## config.mk

```make
export PLATFORM = ihp-sg13g2
export DESIGN_NAME = bias_dac_loader
export DESIGN_NICKNAME = d
export VERILOG_FILES = /design/src/rtl/bias_dac_loader.sv
export SDC_FILE = /design/constraint.sdc
export NUM_CORES = 1
export LEC_CHECK = 0
export BUFFER_PORTS_ARGS = -buffer_cell sg13g2_buf_2
export CAP_MARGIN = 15
export CORE_MARGIN = 20
export CORE_UTILIZATION = 45
export DETAILED_ROUTE_END_ITERATION = 7
export PLACE_DENSITY = 0.78
export SLEW_MARGIN = 30
export SYNTH_ARGS = -nofsm -noshare
export SYNTH_HDL_FRONTEND = slang
export SYNTH_SLANG_ARGS = --single-unit
```

## constraint.sdc

```tcl
create_clock -name input_shiftclk -period 1.4 [get_ports input_shiftclk]
set_input_delay 0.21 -clock input_shiftclk [delete_from_list [all_inputs] [get_ports input_shiftclk]]
set_output_delay 0.21 -clock input_shiftclk [all_outputs]
set_load 0.01 [all_outputs]
```

## src/rtl/bias_dac_loader.sv

```systemverilog
// Purpose : serial loader for the on-chip bias DACs; frames {addr, code} words MSB first under cs_n.
// Latency : start edge at k -> frame c on cs_n from k+1+c*(ADDR_W+DATA_W+GAP_CYCLES); done pulse follows the last frame.
// Backpr. : none; a start edge while a load is in progress is dropped (no queueing).
//
// Ports   : input_shiftclk/reset (sync, active-high); start level from host (rising edge triggers);
//           bias_in packed codes (channel c at [c*DATA_W +: DATA_W]); sdo DAC readback;
//           cs_n/sclk/sdata DAC programming pins; busy/done status; readback/mismatch status.
// Option  : define BIAS_READBACK_EN to capture sdo into readback and flag mismatch;
//           otherwise sdo is ignored and readback/mismatch are tied to zero.
module bias_dac_loader #(
    parameter int NUM_CH     = 4,
    parameter int ADDR_W     = 2,
    parameter int DATA_W     = 8,
    parameter int GAP_CYCLES = 10
) (
    input  logic                     input_shiftclk,
    input  logic                     reset,
    input  logic                     start,
    input  logic [NUM_CH*DATA_W-1:0] bias_in,
    input  logic                     sdo,
    output logic                     cs_n,
    output logic                     sclk,
    output logic                     sdata,
    output logic                     busy,
    output logic                     done,
    output logic [NUM_CH*DATA_W-1:0] readback,
    output logic                     mismatch
);

    localparam int WORD_W = ADDR_W + DATA_W;
    localparam int BIT_W  = $clog2(WORD_W);
    localparam int CH_W   = (NUM_CH > 1) ? $clog2(NUM_CH) : 1;
    localparam int GAP_W  = $clog2(GAP_CYCLES + 1);

    localparam logic [BIT_W-1:0] BIT_LAST = BIT_W'(WORD_W - 1);
    localparam logic [CH_W-1:0]  CH_LAST  = CH_W'(NUM_CH - 1);
    localparam logic [GAP_W-1:0] GAP_LAST = GAP_W'(GAP_CYCLES - 1);

    typedef enum logic [2:0] {
        S_IDLE,
        S_LOAD,
        S_FRAME,
        S_GAP,
        S_DONE
    } state_t;

    state_t                    state, state_nx;
    logic [BIT_W-1:0]          bit_cnt, bit_nx;
    logic [CH_W-1:0]           ch, ch_nx;
    logic [GAP_W-1:0]          gap_cnt, gap_nx;
    logic [NUM_CH*DATA_W-1:0]  shadow, shadow_nx;
    logic [WORD_W-1:0]         word_nx;
    logic [BIT_W-1:0]          sel_nx;
    logic                      sdata_nx;
    logic                      start_d;
    logic                      trig;

    assign trig = start & ~start_d;

    // Only pulses inside a frame; cs_n and input_shiftclk both change on the
    // rising edge, when ~input_shiftclk is already low, so no runt pulse.
    assign sclk = ~cs_n & ~input_shiftclk;

    always_comb begin
        state_nx  = state;
        bit_nx    = bit_cnt;
        ch_nx     = ch;
        gap_nx    = gap_cnt;
        shadow_nx = shadow;
        case (state)
            S_IDLE: begin
                if (trig) state_nx = S_LOAD;
            end
            S_LOAD: begin
                shadow_nx = bias_in;
                ch_nx     = '0;
                bit_nx    = '0;
                gap_nx    = '0;
                state_nx  = S_FRAME;
            end
            S_FRAME: begin
                if (bit_cnt == BIT_LAST) begin
                    gap_nx   = '0;
                    state_nx = (ch == CH_LAST) ? S_DONE : S_GAP;
                end else begin
                    bit_nx = bit_cnt + 1'b1;
                end
            end
            S_GAP: begin
                if (gap_cnt == GAP_LAST) begin
                    gap_nx   = '0;
                    ch_nx    = ch + 1'b1;
                    bit_nx   = '0;
                    state_nx = S_FRAME;
                end else begin
                    gap_nx = gap_cnt + 1'b1;
                end
            end
            S_DONE: begin
                state_nx = S_IDLE;
            end
            default: begin
                state_nx = S_IDLE;
            end
        endcase
    end

    // Pin outputs are registered from the next-state view so each pin
    // changes exactly on the edge the state does.
    always_comb begin
        word_nx  = {ADDR_W'(ch_nx), shadow_nx[int'(ch_nx)*DATA_W +: DATA_W]};
        sel_nx   = BIT_LAST - bit_nx;
        sdata_nx = (state_nx == S_FRAME) ? word_nx[sel_nx] : 1'b0;
    end

    always_ff @(posedge input_shiftclk) begin
        // start_d follows start even in reset, so a level already high at
        // reset release is not mistaken for a fresh request.
        start_d <= start;
        if (reset) begin
            state   <= S_IDLE;
            bit_cnt <= '0;
            ch      <= '0;
            gap_cnt <= '0;
            shadow  <= '0;
            cs_n    <= 1'b1;
            sdata   <= 1'b0;
            busy    <= 1'b0;
            done    <= 1'b0;
        end else begin
            state   <= state_nx;
            bit_cnt <= bit_nx;
            ch      <= ch_nx;
            gap_cnt <= gap_nx;
            shadow  <= shadow_nx;
            cs_n    <= (state_nx != S_FRAME);
            sdata   <= sdata_nx;
            busy    <= (state_nx == S_LOAD) || (state_nx == S_FRAME) || (state_nx == S_GAP);
            done    <= (state_nx == S_DONE);
        end
    end

`ifdef BIAS_READBACK_EN
    logic [NUM_CH*DATA_W-1:0] rb_q;
    logic                     mm_q;

    // The DAC drives sdo on sclk rising (mid-bit); it is taken on the rising
    // edge that ends each data bit, so the last one lands on the edge into DONE.
    always_ff @(posedge input_shiftclk) begin
        if (reset) begin
            rb_q <= '0;
            mm_q <= 1'b0;
        end else begin
            if (state == S_FRAME && bit_cnt >= BIT_W'(ADDR_W)) begin
                rb_q[int'(ch)*DATA_W +: DATA_W] <= {rb_q[int'(ch)*DATA_W +: (DATA_W-1)], sdo};
            end
            if (state == S_IDLE && trig) begin
                mm_q <= 1'b0;
            end else if (state == S_DONE) begin
                mm_q <= (rb_q != shadow);
            end
        end
    end

    assign readback = rb_q;
    assign mismatch = mm_q;
`else
    logic unused_sdo;
    assign unused_sdo = sdo;
    assign readback   = '0;
    assign mismatch   = 1'b0;
`endif

endmodule

```

; ---- Yosys cells after proc, flatten, opt, wreduce, memory -nomap -nowiden
; Cells that the tools add are included.
[totals]
register_bits = 50
output_inout_bits = 38
wordCells = 56
in_bits = 36
[op_classes]
bitwise_logic = 6
n_shift = 1
n_reduce_logical = 6
order_cmp = 1
n_eq_ne = 12
n_mux = 16
addsub = 4
[ops]
columns = op, count
row1 = 32-bit two-way mux, 1
row2 = 32-bit by 6-bit indexed part select with 8-bit output, 1
row3 = 4-bit case mux with 3 select lines, 2
row4 = 4-bit two-way mux, 4
row5 = 3-bit by 2-bit equality test with 1-bit output (second input constant), 4
row6 = 3-bit two-way mux, 4
row7 = 3-bit case mux with 4 select lines, 1
row8 = 4-bit by 1-bit adder with 4-bit output (second input constant), 2
row9 = 4-bit equality test (second input constant), 2
row10 = 3-bit by 1-bit equality test with 1-bit output (second input constant), 2
row11 = 4-bit by 5-bit less-than comparator with 1-bit output (second input constant), 1
row12 = 1-bit binary-select mux with 4-bit select, 1
row13 = 1-bit inverter, 4
row14 = 2-bit case mux with 2 select lines, 1
row15 = 4-bit subtractor (first input constant), 1
row16 = 3-bit equality test (second input constant), 1
row17 = 3-bit logical NOT, 1
row18 = 3-bit by 2-bit != test with 1-bit output (second input constant), 1
row19 = 3-bit nonzero test, 1
row20 = 2-bit by 1-bit adder with 2-bit output (second input constant), 1
row21 = 1-bit bitwise AND, 2
row22 = 2-bit equality test (second input constant), 1
row23 = 1-bit logical OR, 2
row24 = 2-bit two-way mux, 1
row25 = 4 further kinds, 4

; ---- Logic depth before layout (Yosys ltp)
; Gate-level depths: netlist of the first run.
[depth]
depth_word = 7
mapped_depth = 11
depth_no_buf = 8

==> results of run 1 <==
-- power breakdown --
part	internal [uW]	switching (uW)
clock	331	346
combinational	130	176
sequential	1930	18.7
-- worst max-delay path, stage by stage (launching register included) --
cell,delay (ns)
sg13g2_dfrbpq_2,0.21
sg13g2_nand2b_1,0.12
sg13g2_buf_2,0.11
sg13g2_buf_4,0.09
sg13g2_buf_1,0.15
sg13g2_a22oi_1,0.11
sg13g2_o21ai_1,0.08
sg13g2_mux4_1,0.20
sg13g2_nor3_1,0.10
sg13g2_a221oi_1,0.07
sg13g2_a221oi_1,0.15
-- per-stage QoR --
stage / std cells / util
floorplan: 520 / -
global placement: 578 / 0.561
detailed placement: 578 / 0.561
CTS: 602 / 0.589
global route: 603 / 0.594
finish: 603 / 0.594
-- layout by cell type (no fill, tap or decap), types with 9 or more instances in the layout --
| cell type | netlist | final |
|---|---|---|
| sg13g2_nand2_1 | 81 | 81 |
| sg13g2_a21oi_1 | 57 | 56 |
| sg13g2_buf_2 | 5 | 55 |
| sg13g2_buf_1 | 52 | 55 |
| sg13g2_tiehi | 1 | 49 |
| sg13g2_dfrbpq_1 | 49 | 45 |
| sg13g2_inv_1 | 31 | 38 |
| sg13g2_tielo | 1 | 33 |
| sg13g2_a22oi_1 | 21 | 21 |
| sg13g2_o21ai_1 | 20 | 20 |
| sg13g2_nor2_1 | 21 | 19 |
| sg13g2_nand2b_1 | 17 | 17 |
| sg13g2_buf_4 | 1 | 17 |
| sg13g2_a221oi_1 | 16 | 16 |
| sg13g2_buf_8 | 3 | 9 |
-- routing by layer --
| metal | track usage | routed length [um] | up-vias |
|---|---|---|---|
| Metal1 | - | - | 1738 |
| Metal2 | 0.210 | 7330 | 1433 |
| Metal3 | 0.102 | 4990 | 127 |
| Metal4 | 0 | 583 | 2 |
| Metal5 | 0 | 36 | - |
-- timing repair --
item / CTS / global route
hold buffers: 1 / 0
gates cloned: 0 / 0
hold endpoints to repair: 1 / 0
setup buffers: 4 / 1
pin swaps: 11 / 6
resized for setup: 14 / 13
setup endpoints to repair: 2 / 16
-- state kept, by name, summed over array words and instances (netlist names) --
| name | flops |
|---|---|
| bit_cnt | 4 |
| busy | 1 |
| ch | 2 |
| cs_n | 1 |
| done | 1 |
| gap_cnt | 4 |
| sdata | 1 |
| shadow | 32 |
| start_d | 1 |
| state | 2 |
-- logic make-up (layout without fill, tap and decap cells) --
logic type / Yosys count / count (layout) / synth area share
other cells: 2 / 82 / 0.00246
simple gates: 167 / 167 / 0.233
xor+xnor: 2 / 2 / 0.00492
buf+inv: 93 / 176 / 0.116
mux: 10 / 10 / 0.0341
flops: 49 / 49 / 0.407
compound gates: 117 / 117 / 0.203
-- cell type report --
class | count | area share
multi-input cells | 296 | 0.383
flip-flops and latches | 49 | 0.324
repair buffers | 124 | 0.160
tie cells | 82 | 0.0800
clock buffers | 13 | 0.0246
inverters | 32 | 0.0237
clock inverters | 7 | 0.00512
-- worst paths after layout --
| path | startpoint | slack, ns | depth (start not counted) | endpoint |
|---|---|---|---|---|
| hold reg to reg | shadow[24]$_SDFF_PP0_ | 0.30 | 2 | shadow[24]$_SDFF_PP0_ |
| hold / removal | bias_in[11] | 0.06 | 3 | shadow[11]$_SDFF_PP0_ |
| setup / recovery | done$_SDFF_PP0_ | -0.13 | 10 | sdata$_SDFF_PP0_ |
| setup reg to reg | done$_SDFF_PP0_ | -0.13 | 10 | sdata$_SDFF_PP0_ |
==> reports/summary.log, run 1 <==
[run_status] run status complete, but fails checks
[run_status] failing checks setup timing
[die] starting density of the core 0.471
[die] count of inserted tapcells 0
[layout] layout cell share with drive strength beyond 1 0.164
[synth] register area share after synthesis 0.407
[power_and_ir_drop] P_leak 0.347 uW
[global_route] overall global routing resource usage 0.0746
[synth] cell types with the largest area share after synthesis sg13g2_dfrbpq_1, sg13g2_nand2_1, sg13g2_a21oi_1
[sta] final critical delay including setup and external delays 1.53 ns
[critical_path] worst setup path class flop to flop
[layout] flip-flop and latch area 0.00241 mm2
[global_route] global-route wire length before repair 20,500 um
[die] Core Region 0.0125 mm2
[layout] count of fill cells added during filler insertion 711
[critical_path] maximum fanout along the worst path 8
[die] die span in x 154 um
[global_route] vias in the first global route 3,259
[global_route] largest net degree at the start of global routing 9
[placed_design] post-detailed-placement half-perimeter wirelength 10,500 um
[synth] most instantiated library cell after synthesis sg13g2_nand2_1
[placed_design] Setup WS pre-CTS -0.139 ns
[sta] Worst-Margin Slew 0.204 ns
[global_route] Congestion Overflow GR 0
[critical_path] Worst EP arrival 1.70 ns
[sta] period utilisation layout 1.09
[synth] Warnings, synthesis 1
[placed_design] Port-buffer cells 39
[detailed_routing] via density per instance 5.47
[power_and_ir_drop] worst vdd ir 6.25 mV
[sta] Worst Setup Slack, final -0.130 ns
[synth] Unique masters post-synth 34
[critical_path] Worst Setup End Kind flop
[job] MaxCap Viol Count 0
[cts] TritonCTS clock tree built
[synth] leading post-synthesis cells by instance count sg13g2_nand2_1, sg13g2_a21oi_1, sg13g2_buf_1
[die] standard-cell rows 29
[synth] mean instance size in the synthesized netlist 13.4 um2
[detailed_routing] Routed Wire Length 12,900 um
[sta] relative slew slack 0.919
[critical_path] required time reported for the critical path endpoint 1.57 ns
[sta] final clock skew 0.00620 ns
[synth] gate count after technology mapping 440
[sta] fin. max-slew vios 0
[detailed_routing] wire length per cell 21.5 um
[global_route] initial antenna violation count 0
[sta] Final Setup Violations 1
[hold_path] worst min-delay path class primary input to flop
[synth] biggest area consumer among synthesized cells sg13g2_dfrbpq_1
[detailed_routing] DRT Pass-1 Iters 4
[sta] Sum Neg Setup Slack -0.130 ns
[cts] source-to-sink clock delay at the later pin of the worst-skew pair 0.31 ns
[sta] pins over their fanout limit 0
[placed_design] placed inst area 0.00703 mm2
[synth] total standard cell area after synthesis 0.00590 mm2
[placed_design] routability-driven placement congestion ratio 0.522
[layout] final instance area 0.00744 mm2
[critical_path] type of origin of the critical path flop
[sta] maximum operating frequency 0.654 GHz
[detailed_routing] DR vias 3,300
[layout] area used by multi-input combinational logic 0.00285 mm2
[synth] leading register cell type out of synthesis sg13g2_dfrbpq_1
[die] floorplan die height 154 um
[power_and_ir_drop] overall power 2940 uW
[layout] area overhead of the layout relative to synthesis 26.1%
[synth] fraction of synthesized cell area taken by the top area cell type 0.407
[die] die area 0.0239 mm2
[layout] # diodes 0
[synth] synthesis-stage register bit count 49
[power_and_ir_drop] Cell Pwr Density 395 mW/mm2
[sta] count of final hold-check violations 0
[detailed_routing] Post-route DRC 0
[detailed_routing] remaining antenna violation count after routing 0
[sta] setup repair after global routing missed its margin yes
[sta] Post-Route Hold Slack 0.0615 ns
[detailed_routing] Iteration-0 DRC Markers 163
[layout] final-stage net count 634
[die] I/O pins 74
[cts] CTS clk-pin slew, worst paths 0.05 ns
No activity file was read; power rests on OpenSTA's default activity.
==> run 2, diff against run 1 <==
CORE_UTILIZATION = 50   (was 45)
PLACE_DENSITY = 0.85   (was 0.78)
==> run 2 against run 1 <==
Compared with the run above: the flow still finishes with violations (setup timing); routed wire length about the same; clock power down 1%; fmax up 2.9%; clock-buffer cell count unchanged; register-to-register slack better by 0.04 ns; via count is 4.9% higher; first-iteration DRC count grew 70%; sequential share of layout area decreased by 0.71 points; design area is 2.3% higher; die area down 7.5%; core utilization rose by 7.2 points; global-route usage rose by 0.57 points; critical endpoint unchanged.
==> reports/summary.log, run 2 (same netlist as run 1, synthesis figures left out) <==
[layout] register containing the most flip-flops in the final layout shadow
[critical_path] Worst R2R End sdata$_SDFF_PP0_
[critical_path] cell type group with the largest total delay on the critical path compound AO/OA/AOI/OAI gates
[sta] count of final hold-check violations 0 [unchanged]
[global_route] vias in the first global route 3,260 [+0.031%]
[detailed_routing] DR vias 3,461 [+4.9%]
[job] MaxCap Viol Count 0 [unchanged]
[die] die area 0.0221 mm2 [-7.5%]
[sta] Final Setup Violations 1 [unchanged]
[critical_path] number of buffers and inverters on the critical path 3 [unchanged]
[die] Core Region 0.0114 mm2 [-8.7%]
[sta] Worst-Margin Slew 0.208 ns [+0.00424 ns]
[layout] final-stage net count 660 [+4.1%]
[sta] Post-Route Hold Slack 0.0607 ns [-0.000806 ns]
[die] standard-cell rows 28 [-3.4%]
[critical_path] reg2reg setup slack -0.09 ns [+0.04 ns]
[power_and_ir_drop] P_leak 0.268 uW [-23%]
[placed_design] routability-driven placement congestion ratio 0.502 [-3.9%]
[die] die span in x 149 um [-3.8%]
[cts] TritonCTS clock tree built
[run_status] run status complete, but fails checks
[critical_path] slowest CP cell sg13g2_dfrbpq_2
[layout] area overhead of the layout relative to synthesis 29.1%
[sta] Worst Setup Slack, final -0.0860 ns [+0.0436 ns]
[critical_path] required time reported for the critical path endpoint 1.59 ns [+0.02 ns]
[sta] period utilisation layout 1.06 [-0.0312]
[sta] final clock skew 0.0103 ns [+0.00408 ns]
[sta] relative slew slack 0.917 [-0.00169]
[layout] max FFs per register 32 [unchanged]
[placed_design] cell total after placement 592 [+2.4%]
[placed_design] Port-buffer cells 39 [unchanged]
[critical_path] Top cell by count, worst path sg13g2_a221oi_1
[placed_design] Setup WS pre-CTS -0.153 ns [-0.0140 ns]
[layout] top flop regs shadow x32, bit_cnt x4, gap_cnt x4
[detailed_routing] via density per instance 5.50 [+0.54%]
[critical_path] Worst EP arrival 1.67 ns [-0.03 ns]
[sta] fin. max-slew vios 0 [unchanged]
[layout] number of standard cells in the final layout excluding fillers 629 [+4.3%]
[sta] final critical delay including setup and external delays 1.49 ns [-0.0436 ns]
[critical_path] maximum fanout along the worst path 7 [-1]
[die] count of inserted tapcells 0 [unchanged]
[detailed_routing] wire length per cell 20.6 um [-4.2%]
[layout] layout cell share with drive strength beyond 1 0.161 [-0.00361]
[run_status] failing checks setup timing
[sta] pins over their fanout limit 0 [unchanged]
[critical_path] critical path, cell by cell buf_8, nand3_1, a21oi_2, a221oi_1, buf_2, buf_8, mux2_1, nand2_1, a221oi_1, a221oi_1, a221oi_1
[hold_path] worst min-delay path class primary input to flop
[critical_path] crit path launch state[0]$_SDFF_PP0_
[detailed_routing] Routed Wire Length 12,900 um [about the same]
[cts] CTS clk-pin slew, worst paths 0.06 ns [about the same]
[power_and_ir_drop] Cell Pwr Density 387 mW/mm2 [-1.9%]
[global_route] largest net degree at the start of global routing 9 [unchanged]
[detailed_routing] remaining antenna violation count after routing 0 [unchanged]
[sta] setup repair after global routing missed its margin yes
[critical_path] worst setup path class flop to flop
[placed_design] post-detailed-placement half-perimeter wirelength 10,100 um [-3.3%]
[global_route] global-route wire length before repair 20,200 um [-1.4%]
[layout] # diodes 0 [unchanged]
[die] starting density of the core 0.516 [+0.0450]
[global_route] initial antenna violation count 0 [unchanged]
[layout] Finished Core Util 0.666 [+0.0719]
[critical_path] worst stage delay on the critical path 0.22 ns [about the same]
[sta] maximum operating frequency 0.673 GHz [+2.9%]
[critical_path] logic depth of the worst register-to-register path 11 [+1]
[detailed_routing] Post-route DRC 0 [unchanged]
[power_and_ir_drop] overall power 2950 uW [+0.33%]
[global_route] overall global routing resource usage 0.0803 [+0.00571]
[global_route] Congestion Overflow GR 0 [unchanged]
[detailed_routing] Iteration-0 DRC Markers 277 [+70%]
[die] I/O pins 74 [unchanged]
[critical_path] number of stages on the worst setup path 11 [+1]
[critical_path] reg-to-reg startpoint state[0]$_SDFF_PP0_
[die] floorplan die height 149 um [-3.8%]
[detailed_routing] DRT Pass-1 Iters 4 [unchanged]
[layout] most frequent cells in the layout sg13g2_nand2_1, sg13g2_buf_1, sg13g2_buf_2, sg13g2_a21oi_1, sg13g2_tiehi
[critical_path] Critical Path Sink sdata$_SDFF_PP0_
[cts] source-to-sink clock delay at the later pin of the worst-skew pair 0.32 ns [about the same]
[critical_path] type of origin of the critical path flop
[power_and_ir_drop] worst vdd ir 6.51 mV [+4.2%]
[critical_path] Worst Setup End Kind flop
[run 2: layer usage]
metal	global-route usage	wire length [um]	up-vias
Metal5	0	0	-
Metal4	0.000851	863	0
Metal1	-	-	1787
Metal2	0.225	7220	1528
Metal3	0.110	4850	146
[run 2: area by class of cell]
type / count / area [um2]
Sequential cell: 49 / 2410
Tie cell: 82 / 595
Multi-Input combinational cell: 296 / 2850
Clock buffer: 13 / 183
Timing Repair Buffer: 150 / 1360
Clock inverter: 7 / 38.1
Fill cell: 615 / 3820
Inverter: 32 / 176
[run 2: how the worst min path moves through the flow]
stage | start | endpoint | slack (ns) | cells after the start
floorplan | start | start_d$_DFF_P_ | 0.24 | 0
global placement | shadow[21]$_SDFF_PP0_ | shadow[21]$_SDFF_PP0_ | 0.29 | 2
detailed placement | shadow[29]$_SDFF_PP0_ | shadow[29]$_SDFF_PP0_ | 0.29 | 2
CTS | reset | shadow[21]$_SDFF_PP0_ | 0.04 | 2
global route | reset | shadow[21]$_SDFF_PP0_ | 0.03 | 2
finish | bias_in[30] | shadow[30]$_SDFF_PP0_ | 0.06 | 3
[run 2: stage by stage]
stage | area (um2) | setup TNS, ns
floorplan | 6480 | 0
global placement | 7070 | -0.108
detailed placement | 7070 | -0.237
CTS | 7520 | -0.0334
global route | 7610 | -0.199
finish | 7610 | -0.0860
[run 2: report_power, final]
group	switching, uW	total (uW)	internal [uW]
sequential	17.9	1950	1940
clock	339	670	331
combinational	182	323	141
[run 2: tightest hold or removal path, delay by kind of cell]
kind,cells,cell delay [ns]
buffers and inverters,1,0.06
AO/OA/AOI/OAI,1,0.05
AND/OR/NAND/NOR,1,0.03
[run 2: repair_timing]
action / CTS / global route
hold endpoints to repair: 1 / 0
resized for setup: 27 / 11
pin swaps: 16 / 12
endpoints found under the setup margin: 16 / 15
setup buffers: 10 / 7
hold buffers: 1 / 0
